## config.mk

```make
export PLATFORM = ihp-sg13g2
export DESIGN_NAME = spi_master
export DESIGN_NICKNAME = d
export VERILOG_FILES = /design/src/rtl/spi_master.sv
export SDC_FILE = /design/constraint.sdc
export NUM_CORES = 1
export LEC_CHECK = 0
export BUFFER_PORTS_ARGS = -buffer_cell sg13g2_buf_2
export CAP_MARGIN = 20
export CORE_MARGIN = 18
export CORE_UTILIZATION = 60
export DETAILED_ROUTE_END_ITERATION = 10
export PLACE_DENSITY = 0.85
export REMOVE_ABC_BUFFERS = 1
export SYNTH_ARGS = -nofsm -noshare
export SYNTH_HDL_FRONTEND = slang
export SYNTH_SLANG_ARGS = --single-unit
```

## constraint.sdc

```tcl
create_clock -name clk -period 2.2 [get_ports clk]
set_clock_uncertainty 0.05 [all_clocks]
set_input_delay 0.55 -clock clk [delete_from_list [all_inputs] [get_ports clk]]
set_output_delay 0.55 -clock clk [all_outputs]
set_load 0.005 [all_outputs]
```

## src/rtl/spi_master.sv

```systemverilog
`timescale 1ns/1ps
`default_nettype none
// ============================================================================
//  Module   : spi_master
//  Purpose  : SPI mode-0 (CPOL=0, CPHA=0) master. It generates sclk from clk,
//             shifts out one DATA_WIDTH-bit word per transaction and returns
//             the word captured from miso. Each transaction is controlled by
//             a start/busy/done handshake.
//  Revision : 1.0 - initial release
// ----------------------------------------------------------------------------
//  Parameters
//    DATA_WIDTH : bits per transaction (>= 2)
//    CLK_DIV    : sclk half-period in clk cycles (>= 2)
//  Ports
//    clk      in   system clock, rising edge
//    reset_n  in   asynchronous active-low reset
//    start    in   transaction request, sampled when the master can accept
//    tx_data  in   word to send, latched on the accepting edge
//    busy     out  high from acceptance to the end of the inter-frame gap
//    done     out  one-cycle pulse when rx_data is updated
//    rx_data  out  last received word, held until the next done
//    ss       out  slave select, active low
//    sclk     out  serial clock, idles low
//    mosi     out  serial data out
//    miso     in   serial data in (slave runs on clk, no synchronizer)
//  Configuration
//    SPI_MASTER_LSB_FIRST_EN : defined -> LSB first; undefined -> MSB first
// ============================================================================
module spi_master #(
  parameter int DATA_WIDTH = 8,
  parameter int CLK_DIV    = 4
) (
  input  logic                  clk,
  input  logic                  reset_n,
  input  logic                  start,
  input  logic [DATA_WIDTH-1:0] tx_data,
  output logic                  busy,
  output logic                  done,
  output logic [DATA_WIDTH-1:0] rx_data,
  output logic                  ss,
  output logic                  sclk,
  output logic                  mosi,
  input  logic                  miso
);

  localparam int c_cnt_w  = $clog2(CLK_DIV);
  localparam int c_bits_w = $clog2(DATA_WIDTH + 1);

  localparam logic [c_cnt_w-1:0]  c_cnt_one  = c_cnt_w'(1);
  localparam logic [c_cnt_w-1:0]  c_cnt_last = c_cnt_w'(CLK_DIV - 1);
  localparam logic [c_bits_w-1:0] c_bits_one  = c_bits_w'(1);
  localparam logic [c_bits_w-1:0] c_bits_init = c_bits_w'(DATA_WIDTH);

  typedef enum logic [2:0] {
    S_IDLE     = 3'd0,
    S_SETUP    = 3'd1,
    S_SHIFT_HI = 3'd2,
    S_SHIFT_LO = 3'd3,
    S_GAP      = 3'd4
  } state_t;

  state_t                r_state, w_state;
  logic [c_cnt_w-1:0]    r_cnt, w_cnt;
  logic [c_bits_w-1:0]   r_bits, w_bits;
  logic [DATA_WIDTH-1:0] r_tx, w_tx;
  logic [DATA_WIDTH-1:0] r_rx, w_rx;
  logic [DATA_WIDTH-1:0] r_rx_data, w_rx_data;
  logic                  r_ss, w_ss;
  logic                  r_sclk, w_sclk;
  logic                  r_mosi, w_mosi;
  logic                  r_busy, w_busy;
  logic                  r_done, w_done;
  logic                  w_load;
  logic                  w_half_end;

  // Bit-order dependent views of the shift registers. The TX register is
  // rotated rather than shifted; only the bit at the output end is ever
  // presented, so the wrapped-around bits are never seen on mosi.
  logic                  w_first_bit;
  logic [DATA_WIDTH-1:0] w_tx_rot;
  logic [DATA_WIDTH-1:0] w_rx_shift;

`ifdef SPI_MASTER_LSB_FIRST_EN
  assign w_first_bit = tx_data[0];
  assign w_tx_rot    = {r_tx[0], r_tx[DATA_WIDTH-1:1]};
  assign w_rx_shift  = {miso, r_rx[DATA_WIDTH-1:1]};
`else
  assign w_first_bit = tx_data[DATA_WIDTH-1];
  assign w_tx_rot    = {r_tx[DATA_WIDTH-2:0], r_tx[DATA_WIDTH-1]};
  assign w_rx_shift  = {r_rx[DATA_WIDTH-2:0], miso};
`endif

  // Next bit to present after a falling edge is the new output-end bit.
`ifdef SPI_MASTER_LSB_FIRST_EN
  logic w_next_bit;
  assign w_next_bit = w_tx_rot[0];
`else
  logic w_next_bit;
  assign w_next_bit = w_tx_rot[DATA_WIDTH-1];
`endif

  assign w_half_end = (r_cnt == c_cnt_last);

  always_ff @(posedge clk or negedge reset_n) begin
    if (!reset_n) begin
      r_state   <= S_IDLE;
      r_cnt     <= '0;
      r_bits    <= '0;
      r_tx      <= '0;
      r_rx      <= '0;
      r_rx_data <= '0;
      r_ss      <= 1'b1;
      r_sclk    <= 1'b0;
      r_mosi    <= 1'b0;
      r_busy    <= 1'b0;
      r_done    <= 1'b0;
    end else begin
      r_state   <= w_state;
      r_cnt     <= w_cnt;
      r_bits    <= w_bits;
      r_tx      <= w_tx;
      r_rx      <= w_rx;
      r_rx_data <= w_rx_data;
      r_ss      <= w_ss;
      r_sclk    <= w_sclk;
      r_mosi    <= w_mosi;
      r_busy    <= w_busy;
      r_done    <= w_done;
    end
  end

  always_comb begin
    w_state   = r_state;
    w_cnt     = r_cnt + c_cnt_one;
    w_bits    = r_bits;
    w_tx      = r_tx;
    w_rx      = r_rx;
    w_rx_data = r_rx_data;
    w_ss      = r_ss;
    w_sclk    = r_sclk;
    w_mosi    = r_mosi;
    w_busy    = r_busy;
    w_done    = 1'b0;
    w_load    = 1'b0;

    unique case (r_state)
      S_IDLE: begin
        w_cnt  = '0;
        w_load = start;
      end
      S_SETUP, S_SHIFT_LO: begin
        if (w_half_end) begin
          w_cnt   = '0;
          w_sclk  = 1'b1;
          w_state = S_SHIFT_HI;
        end
      end
      S_SHIFT_HI: begin
        if (w_half_end) begin
          w_cnt  = '0;
          w_sclk = 1'b0;
          w_rx   = w_rx_shift;
          w_bits = r_bits - c_bits_one;
          if (r_bits > c_bits_one) begin
            w_tx    = w_tx_rot;
            w_mosi  = w_next_bit;
            w_state = S_SHIFT_LO;
          end else begin
            w_mosi  = 1'b0;
            w_state = S_GAP;
          end
        end
      end
      S_GAP: begin
        // Two half-periods: ss still low marks the first one, which ends the
        // frame; the second one is the inter-frame gap. A held start is
        // accepted directly at the end of the gap so back-to-back frames
        // leave ss high for exactly one half-period.
        if (w_half_end) begin
          w_cnt = '0;
          if (!r_ss) begin
            w_ss      = 1'b1;
            w_rx_data = r_rx;
            w_done    = 1'b1;
          end else if (start) begin
            w_load = 1'b1;
          end else begin
            w_busy  = 1'b0;
            w_state = S_IDLE;
          end
        end
      end
      default: begin
        w_state = S_IDLE;
      end
    endcase

    if (w_load) begin
      w_state = S_SETUP;
      w_cnt   = '0;
      w_bits  = c_bits_init;
      w_tx    = tx_data;
      w_rx    = '0;
      w_ss    = 1'b0;
      w_sclk  = 1'b0;
      w_busy  = 1'b1;
      w_mosi  = w_first_bit;
    end
  end

  assign busy    = r_busy;
  assign done    = r_done;
  assign rx_data = r_rx_data;
  assign ss      = r_ss;
  assign sclk    = r_sclk;
  assign mosi    = r_mosi;

endmodule
`default_nettype wire
```

==> results of run 1 <==
-- through the flow --
stage	hold slack (ns)	cells	cell area [um2]	total power, mW	utilization (%)
floorplan	0.228	141	3080	0.929	-
global placement	0.219	178	3390	0.946	65.1
detailed placement	0.233	178	3390	0.948	65.1
CTS	0.242	189	3530	1.25	67.8
global route	0.269	189	3530	1.28	67.8
finish	0.242	189	3530	1.24	67.8
-- per-layer routing --
layer   global-route usage, %  wire length (um)  vias to the layer above
Metal3                   8.44              2000                       17
Metal4                      0                82                        0
Metal1                      -                 -                      622
Metal2                   17.4              2840                      560
Metal5                      0                 0                        -
-- layout by cell type (no fill, tap or decap), drive strengths merged, types with 4 or more instances in the layout --
cell	netlist	final
a21oi	12	12
buf	7	46
dfrbpq	38	38
inv	2	4
mux2	27	27
nand2	21	21
nor2	7	7
nor2b	4	4
nor3	6	6
o21ai	5	5
-- flip-flops by register name (all words and copies together) (netlist names) --
signal   count
sclk         1
r_tx         8
r_cnt        2
done         1
rx_data      8
busy         1
r_state      3
r_bits       4
ss           1
r_rx         8
mosi         1
-- logic make-up after synthesis --
| kind of cell | Yosys count | share of synthesized area (%) |
|---|---|---|
| compound gates | 22 | 6.70 |
| xor+xnor | 3 | 1.36 |
| buf+inv | 9 | 4.09 |
| flops | 38 | 58.3 |
| mux | 27 | 15.4 |
| simple gates | 49 | 14.2 |
-- where the power goes --
| group | switching [mW] | internal (mW) |
|---|---|---|
| Combinational | 0.0128 | 0.00861 |
| Sequential | 0.00262 | 0.914 |
| Clock | 0.151 | 0.152 |
| Total | 0.166 | 1.07 |
-- final cells by class --
class                   instances  area [um2]  area share (%)
clock buffers                   9         131            3.70
clock inverters                 2        10.9           0.308
repair buffers                 37         314            8.89
flip-flops and latches         38        1860            52.7
multi-input cells             101        1200            34.1
inverters                       2        10.9           0.308
-- worst max-delay path: stages (launching register included) --
cell and delay, ns:
dfrbpq_1 0.23, and2_1 0.15, and4_2 0.23, buf_1 0.22, mux2_1 0.22
-- worst paths after layout --
check | slack (ns) | depth (start not counted) | to | start
max | 0.98 | 4 | rx_data[1] | r_cnt[0]
min | 0.24 | 1 | r_state[1] | r_state[2]
max reg2reg | 0.98 | 4 | rx_data[1] | r_cnt[0]
min reg2reg | 0.24 | 1 | r_state[1] | r_state[2]
max in group asynchronous | 1.12 | 3 | r_tx[3] | reset_n
min in group asynchronous | 0.52 | 1 | r_state[1] | reset_n
==> results.md, run 1 <==
Placed design:
- During placement, the flow inserted port buffers numbering 24.
- The detailed placement HPWL is ~3700 um.
- At the end of routability-driven placement, the weighted congestion stood at about 0.46.
- Prior to clock tree synthesis, the placed netlist has a worst setup slack of 0.783 ns.

Logic synthesis:
- Yosys attributes the largest share of cell area to dfrbpq_1 (58%), mux2_1 (15%), nand2_1 (4.3%).
- After synthesis, the netlist uses 28 different library cells.
- The cell taking the most area after synthesis is dfrbpq_1.
- In this run the mean area of a mapped cell was 21.6 um2.
- The cell area that synthesis handed to floorplanning was about 3200 um2.
- After synthesis, the largest area contributor takes up 58.3% of total cell area.
- In the synthesized netlist the dominant register cell turns out to be dfrbpq_1.
- Synthesis handed over a netlist of 148 instances.
- Sorting the synthesized cells by how often they occur yields dfrbpq_1 (38), mux2_1 (26), nand2_1 (19).
- The portion of the post-synthesis area used by sequential elements is roughly three fifths.
- Synthesis inferred 38 register bits.
- The count of warnings emitted by yosys is 1.
- The most used standard cell by instance count after synthesis is dfrbpq_1.

Global routing:
- The number of antenna violations at the first check in global routing came to 0.
- In the global route stage, overall resource usage came out at ~6%.
- The maximum number of pins on one net before global-route repair is 9.
- The via count of the first global-routing pass was 1241.
- The global-route congestion overflow total is 0.
- The first global-routing pass estimated 7910 um of wire.

Clock network:
- The insertion delay to the later sink of the worst-skew pair is approximately 0.22 ns.
- Clock-pin slew was measured on the worst setup and hold paths at 0.04 ns.
- Clock tree synthesis selected as its root buffer the cell buf_4.
- The maximum level of the CTS H-tree is 3.
- The number of hold buffers added after CTS was 0.
- The clock net sink count is 38.
- TritonCTS built the clock tree.
- The clock passes through at most 2 buffers.
- Post-CTS repair changed the size of 0 cells.
- The number of clock buffers added by TritonCTS is 9.
- The number of setup buffers added after CTS is 0.

Critical path:
- Of all nets on the critical path, the largest fanout is 8.
- The required time reported for the critical path endpoint is roughly 2.3 ns.
- The critical path class is flop to flop.
- The capturing element type of the critical path is a flop.
- The worst path arrival time is around 1.3 ns.
- STA classifies the critical path startpoint as a flop.

STA:
- At the pin with the least slew margin, the transition time is 0.222 ns.
- The number of max-fanout violations in the final report is 0.
- Setup violations remaining at the end of the flow were counted as 0.
- Setup repair after global routing left no endpoint under its margin.
- For this run, the top clock speed supported by timing is ~820 MHz.
- Subtracting the final worst setup slack from the clock period gives ~1.2 ns.
- The final count of hold timing violations is 0.
- The worst-case headroom to the max-slew limit is approximately nine tenths.
- The worst-case setup margin in the final layout is 0.982 ns.
- After routing, the total negative slack on setup checks comes to 0 ns.
- The number of max-slew violations in the final report was 0.
- The share of the clock period used by the worst path after layout is roughly 55%.

Detailed routing:
- Dividing the detail-routed wire length by the instance count gives 26.0 um.
- The number of design rule violations left after detail routing is 0.
- The detailed router finished its first iteration with 114 violations.
- The count of antenna-violating nets left after detailed routing is 0.
- Summed over all layers, the routed wires come to a little under 5000 um.
- The count of vias placed by the detailed router is approximately 1.2k.
- The ratio of routed vias to standard cells is 6.34.
- For this run, the detailed router's first-pass iteration total came to 4.

Cells and area:
- The layout cell share with drive strength beyond 1 is approximately a quarter.
- The number of antenna diodes in the final layout is 0.
- For this run, the post-layout net count is 201.
- Relative to the synthesized area, the layout overhead comes to 10.5%.
- The filler cells instantiated in the layout total approximately 230.

Outcome:
- The run finished with clean final reports.

Floorplanning:
- 25 I/O pins were placed.
- The height of the die is approximately 110 um.
- The die footprint is 11900 um2.
- The number of well taps is 0.
- The region available for standard cell placement spans around 5200 um2.
- The floorplan row count is 19.
- The effective utilization at floorplan is approximately three fifths.
- The die width is about 110 um.

Power:
- The peak ir drop on the vdd network is around 3 mV.
- The leakage power is between 100 and 150 nW.
- The power density relative to cell area is approximately 350 nW/um2.

Flow run:
- Across the run, the number of max-cap violations was 0.

Worst hold path:
- The worst min-delay path class is flop to flop.
No activity file was read; power rests on OpenSTA's default activity.
==> run 2, diff against run 1 <==
--- a/config.mk
+++ b/config.mk
@@ -8,9 +8,9 @@
 export BUFFER_PORTS_ARGS = -buffer_cell sg13g2_buf_2
 export CAP_MARGIN = 20
 export CORE_MARGIN = 18
-export CORE_UTILIZATION = 60
+export CORE_UTILIZATION = 56
 export DETAILED_ROUTE_END_ITERATION = 10
-export PLACE_DENSITY = 0.85
+export PLACE_DENSITY = 0.8
 export REMOVE_ABC_BUFFERS = 1
 export SYNTH_ARGS = -nofsm -noshare
 export SYNTH_HDL_FRONTEND = slang
==> constraint.sdc (replaced) <==
create_clock -name clk -period 1.28 [get_ports clk]
set_clock_uncertainty 0.05 [all_clocks]
set_input_delay 0.32 -clock clk [delete_from_list [all_inputs] [get_ports clk]]
set_output_delay 0.32 -clock clk [all_outputs]
set_load 0.005 [all_outputs]
==> results.md, run 2 (synthesized netlist as in run 1, its figures left out) <==
Floorplanning:
- The die footprint is about 12000 um2.
- The core region is approximately 5400 um2.
- During tapcell insertion the tool placed 0 well taps.
- The floorplan row count is 19.
- The die width is between 100 and 150 um.
- The number of ports placed on the die boundary is 25.
- The floorplan step set the die height to around 110 um.
- The effective utilization at floorplan is 59.4%.

STA:
- After routing, the total negative slack on setup checks comes to 0 ns.
- The worst path needs 1.16 ns of the cycle, external delays included.
- Hold timing on the final database bottoms out at a slack of 0.233 ns.
- Setup violations remaining at the end of the flow were counted as 0.
- Of the available clock period, the critical path in the final layout requires roughly nine tenths.
- The worst path meets setup with 0.122 ns of slack.
- At the pin with the least slew margin, the transition time is 0.223 ns.
- The highest achievable clock rate is between 800 and 900 MHz.
- The final count of hold timing violations is 0.
- The number of max-slew violations in the final report is 0.
- The worst-case headroom to the max-slew limit is 91.1%.
- The number of max-fanout violations in the final report was 0.
- Setup repair after global routing left no endpoint under its margin.

Detailed routing:
- The count of antenna-violating nets left after detailed routing is 0.
- The ratio of routed vias to standard cells is a little over 6.
- Across all layers, the routed design uses 1182 vias.
- After detailed routing, the average wire length per cell comes to 25.0 um.
- The routed wire length on Metal3 is roughly 1900 um.
- The top layer used by detailed routing is Metal4.
- Wires add up to ~4800 um.
- The first detailed-routing pass ran for 4 iterations.
- After detailed routing, the wire length on Metal2 is about 2700 um.
- Detailed routing placed a total of ~190 um of wire on Metal4.
- The number of design rule violations left after detail routing is 0.
- The first routing iteration left 147 violations.

Clock network:
- In this run the clock root is driven by a buf_4.
- The CTS tree is done.
- Clock-pin slew was measured on the worst setup and hold paths at about 0.040 ns.
- The clock net sink count is 38.
- The worst-case clock buffer depth is 2.
- In this run, post-CTS hold repair placed 0 buffers.
- The maximum level of the CTS H-tree is 3.
- The number of buffers added by the clock tree synthesis step is 9.
- The count of instances resized after the clock tree is built is 0.
- The number of setup buffers added after CTS is 0.
- The insertion delay to the later sink of the worst-skew pair is 0.23 ns.

Critical path:
- Walking the worst path, the cells encountered are nand2_2 > nor3_2 > buf_1 > nand2_1 > a21oi_1.
- Data arrives at the worst endpoint at roughly 1.2 ns.
- The capturing element type of the critical path is a flop.
- The reg2reg setup slack is 0.12 ns.
- For the worst setup path, the data required time is about 1.3 ns.
- For this run, the slowest stage of the critical path takes approximately 0.24 ns.
- On the critical path, the stage with the largest delay is an instance of dfrbpq_1.
- The worst register-to-register path ends at r_rx[6].
- Counting cells, the worst reg-to-reg path comes to 5.
- The peak fanout along the critical path is 8.
- The worst setup path is launched from a flop.
- The start of the worst register-to-register path is r_cnt[0].
- The critical path class is flop to flop.

Cells and area:
- Of the cells placed in the final design, the portion with a size suffix greater than 1 is 25.1%.
- The most common library cell in the layout ignoring fill and taps is dfrbpq_1.
- The final layout contains between 200 and 250 nets.
- The number of diodes is 0.
- The number of inserted filler cells in the final layout is 250.
- The library cells used most frequently in the layout, excluding fill and tap cells, are dfrbpq_1 (38), buf_2 (27), mux2_1 (26).
- The finished layout holds about 190 standard cells, fillers aside.
- From synthesis to final layout, the design area changed by 11.6%.

Placed design:
- Summed over all nets, the half-perimeter wirelength after detailed placement is 3660 um.
- The final weighted congestion in routability-driven placement is 0.490.
- The number of instances in the placed design is 180.
- The port buffer count is 24.
- Prior to clock tree synthesis, the placed netlist has a worst setup slack of approximately 0.14 ns.

Global routing:
- The number of antenna violations at the first check in global routing was 0.
- For this run, the total global-route usage over all layers was measured as 5.89%.
- Entering global routing, the biggest net connects 9 pins.
- Global routing finished with a remaining overflow of 0.
- The via count of the first global-routing pass is ~1.2k.
- The first global-routing pass estimated roughly 7900 um of wire.

Worst hold path:
- The number of stages on the worst hold path is 3.
- The startpoint of the most critical hold path is miso.
- The end point of the most critical hold path is r_rx[0].
- The tightest min-delay check is of the primary input to flop type.

Power:
- The peak ir drop on the vdd network is roughly 4.2 mV.
- For this design the static power due to leakage is approximately 140 nW.
- The power density relative to cell area is between 500 and 600 nW/um2.
- The overall power after layout is roughly 2.1 mW.

Flow run:
- The number of max-capacitance violations reported is 0.

Outcome:
- The run finished with clean final reports.
[run 2: cell type report]
cell class | count | area, um2 | share of cell area (%)
flip-flops and latches | 38 | 1860 | 52.2
repair buffers | 39 | 348 | 9.77
multi-input cells | 101 | 1200 | 33.7
clock inverters | 2 | 10.9 | 0.305
clock buffers | 9 | 131 | 3.66
inverters | 2 | 10.9 | 0.305
[run 2: critical path, delay by kind of cell, from the launching register on]
family | cells | cell delay (ns)
compound gates | 1 | 0.08
flops | 1 | 0.24
simple gates | 3 | 0.45
buf+inv | 1 | 0.20
[run 2: how the worst max path moves through the flow]
stage               slack (ns)       start  endpoint
CTS                       0.12    r_cnt[0]   r_rx[6]
detailed placement        0.14       start   r_tx[5]
floorplan                 0.09  r_state[2]   r_tx[0]
finish                    0.12    r_cnt[0]   r_rx[6]
global route              0.02    r_cnt[0]   r_rx[4]
global placement          0.17       start   r_tx[4]
[run 2: power breakdown]
group / switching [mW] / internal (mW)
Combinational: 0.0211 / 0.0149
Sequential: 0.00433 / 1.57
Clock: 0.261 / 0.262
Total: 0.287 / 1.85
[run 2: metrics by stage]
stage                     area [um2]  util, %
after floorplan                 3080        -
after CTS                       3570     66.3
after global placement          3420     63.7
after global routing            3570     66.3
after detailed placement        3420     63.7
final                           3570     66.3
[run 2: per-layer routing]
metal	vias up	global-route usage [%]
Metal4	0	0.194
Metal5	-	0
Metal2	518	16.1
Metal1	632	-
Metal3	32	8.32
==> run 3, diff against run 2 <==
--- a/config.mk
+++ b/config.mk
@@ -5,7 +5,7 @@
 export SDC_FILE = /design/constraint.sdc
 export NUM_CORES = 1
 export LEC_CHECK = 0
-export BUFFER_PORTS_ARGS = -buffer_cell sg13g2_buf_2
+export BUFFER_PORTS_ARGS = -buffer_cell sg13g2_buf_4
 export CAP_MARGIN = 20
 export CORE_MARGIN = 18
 export CORE_UTILIZATION = 56
==> results.md, run 3 (synthesized netlist as in run 1, its figures left out) <==
Global routing:
- The global-route congestion overflow total is 0.
- The first global-routing pass estimated 8010 um of wire.
- The number of antenna violations at the first check in global routing is 0.
- Entering global routing, the biggest net connects 9 pins.
- For this run, the total global-route usage over all layers was measured as roughly 6%.
- The via count of the first global-routing pass is roughly 1.2k.

Detailed routing:
- The final wirelength is slightly below 5000 um.
- Detailed routing inserted a total of 1211 vias.
- The number of design rule violations left after detail routing is 0.
- For this block, wires on Metal2 add up to 2780 um.
- The count of antenna-violating nets left after detailed routing is 0.
- Wire segments on Metal4 add up to 124 um in the final route.
- The count of TritonRoute iterations in the first routing pass is 4.
- The ratio of routed vias to standard cells is 6.24.
- The post-detailed-route wirelength per cell is ~26 um.
- The first routing iteration left 85 violations.
- The routed wire length on Metal3 is 2050 um.

STA:
- The count of endpoints failing setup in the final report is 0.
- Headroom to the max-slew limit came out at about nine tenths.
- The final count of hold timing violations came to 0.
- The number of max-fanout violations in the final report is 0.
- The worst-case setup margin in the final layout is between 0.1 and 0.15 ns.
- For the pin with the worst max-slew slack, the measured transition is about 0.23 ns.
- The setup TNS is 0 ns.
- The post-route minimum period is between 1 and 1.5 ns.
- The share of the clock period used by the worst path after layout is roughly nine tenths.
- Setup repair after global routing left no endpoint under its margin.
- Static timing analysis puts the maximum clock frequency at 873 MHz.
- The number of max-slew violations in the final report was 0.

Cells and area:
- The number of diodes is 0.
- The most common library cell in the layout ignoring fill and taps is dfrbpq_1.
- The finished layout holds a little under 200 standard cells, fillers aside.
- Cells with a size suffix above 1 make up about a quarter of the layout.
- From synthesis to final layout, the design area changed by 16.8%.
- The filler cells instantiated in the layout total ~240.
- Leaving out fill and tap cells, the most frequent cells in the layout are dfrbpq_1 (38), buf_4 (33), mux2_1 (26).
- At the end of the flow, the number of nets in the layout was 206.

Floorplanning:
- The floorplan step defined a die boundary enclosing roughly 12000 um2.
- Once the floorplan was initialized, standard cells occupied roughly three fifths of the core.
- The floorplan row count is 19.
- The number of ports placed on the die boundary is 25.
- The total area inside the core boundary comes to between 5000 and 6000 um2.
- The floorplan step set the die width to about 110 um.
- The height of the die is 112 um.
- The number of well taps is 0.

Critical path:
- The delay of the slowest critical-path stage is about 0.22 ns.
- The start of the worst register-to-register path is r_cnt[0].
- The capturing element type of the critical path is a flop.
- Data arrives at the worst endpoint at about 1.2 ns.
- The signal on the critical path passes through nand2_2 > buf_1 > nor3_2 > o21ai_1 > buf_2 > mux2_1.
- Grouping stages by cell kind, the critical path spends the most delay in buffers and inverters.
- The buffer and inverter count on the worst path is 2.
- Among all stages on the critical path, the largest delay is contributed by dfrbpq_1.
- The critical path class is flop to flop.
- The endpoint of the most critical register-to-register path is r_tx[5].
- STA puts the critical path data required time at about 1.3 ns.
- Along the worst path, the maximum fanout reaches 8.
- The worst reg-to-reg path cell count is 6.
- The kind of start point of the critical path is a flop.
- The reg2reg setup slack is about 0.13 ns.

Clock network:
- For the worst-skew pair, the clock arrives at the later sink with an insertion delay of 0.22 ns.
- The clock net sink count is 38.
- In this run the number of H-tree levels came out at 3.
- The clock passes through at most 2 buffers.
- After clock tree synthesis, the clock-pin slew on the worst setup and hold paths is approximately 0.040 ns.
- Buffers added to address setup during post-CTS repair amount to 0.
- Hold repair after CTS inserted 0 buffers.
- The number of buffers added by the clock tree synthesis step is 9.
- The cell at the root of the clock tree is buf_4.
- The CTS tree is done.
- The number of gates resized after CTS was 0.

Flow run:
- Across the run, the number of max-cap violations was 0.

Placed design:
- OpenSTA, run right after detailed placement, puts the worst setup slack at 0.104 ns.
- Once detailed placement completed, the half-perimeter wirelength came to ~3800 um.
- The final weighted congestion in routability-driven placement is roughly 0.46.
- The port buffer count is 24.
- The number of instances in the placed design is approximately 180.

Power:
- The peak ir drop on the vdd network is between 3 and 4 mV.
- The leakage power is 131 nW.
- Dividing total power by cell area gives a power density of approximately 570 nW/um2.
- The overall power after layout is 2.14 mW.

Outcome:
- The run finished with clean final reports.

Worst hold path:
- The worst hold path passes through 3 cells.
- The path class of the tightest hold or removal check is primary input to flop.
- The worst hold path begins at miso.
- The end point of the most critical hold path is r_rx[0].
run 3: cell types whose count changed in the layout (fill, tap and decap cells not counted), sizes merged:
cell  change
buf       +3
run 3: layer usage:
| metal | part of all wire, % | global-route usage (%) | vias to the layer above |
|---|---|---|---|
| Metal1 | - | - | 632 |
| Metal2 | 56 | 16.3 | 551 |
| Metal3 | 41 | 8.70 | 28 |
| Metal4 | 2.5 | 0 | 0 |
| Metal5 | 0 | 0 | - |
run 3: final cells by class:
| class | count | area (um2) | area share, % |
|---|---|---|---|
| clock buffers | 9 | 131 | 3.50 |
| clock inverters | 2 | 10.9 | 0.292 |
| inverters | 2 | 10.9 | 0.292 |
| multi-input cells | 101 | 1200 | 32.2 |
| flip-flops and latches | 38 | 1860 | 49.9 |
| repair buffers | 42 | 515 | 13.8 |
run 3: how the worst max path moves through the flow:
stage	from	cells after the start	slack [ns]	to
2_1_floorplan	r_state[2]	4	0.09	r_tx[0]
3_3_place_gp	r_cnt[0]	5	0.17	r_rx[5]
3_5_place_dp	r_cnt[0]	5	0.10	r_rx[5]
4_1_cts	r_cnt[0]	5	0.09	r_rx[5]
5_1_grt	r_cnt[0]	6	0.06	r_rx[3]
6_report	r_cnt[0]	6	0.13	r_tx[5]
run 3: power by group:
part / total (mW) / switching (mW) / internal (mW)
Sequential: 1.57 / 0.00459 / 1.57
Combinational: 0.0437 / 0.0215 / 0.0221
Clock: 0.525 / 0.263 / 0.262
Total: 2.14 / 0.289 / 1.85
run 3: worst min-delay path, stage by stage:
cell and delay, ns:
buf_4 0.06, nand2_1 0.03, a21oi_1 0.06
run 3: per-stage QoR:
| stage | util [%] | hold slack (ns) | area (um2) |
|---|---|---|---|
| 2_1_floorplan | - | 0.228 | 3080 |
| 3_3_place_gp | 66.6 | 0.238 | 3580 |
| 3_5_place_dp | 66.6 | 0.251 | 3580 |
| 4_1_cts | 69.3 | 0.224 | 3720 |
| 5_1_grt | 69.4 | 0.209 | 3730 |
| 6_report | 69.4 | 0.231 | 3730 |
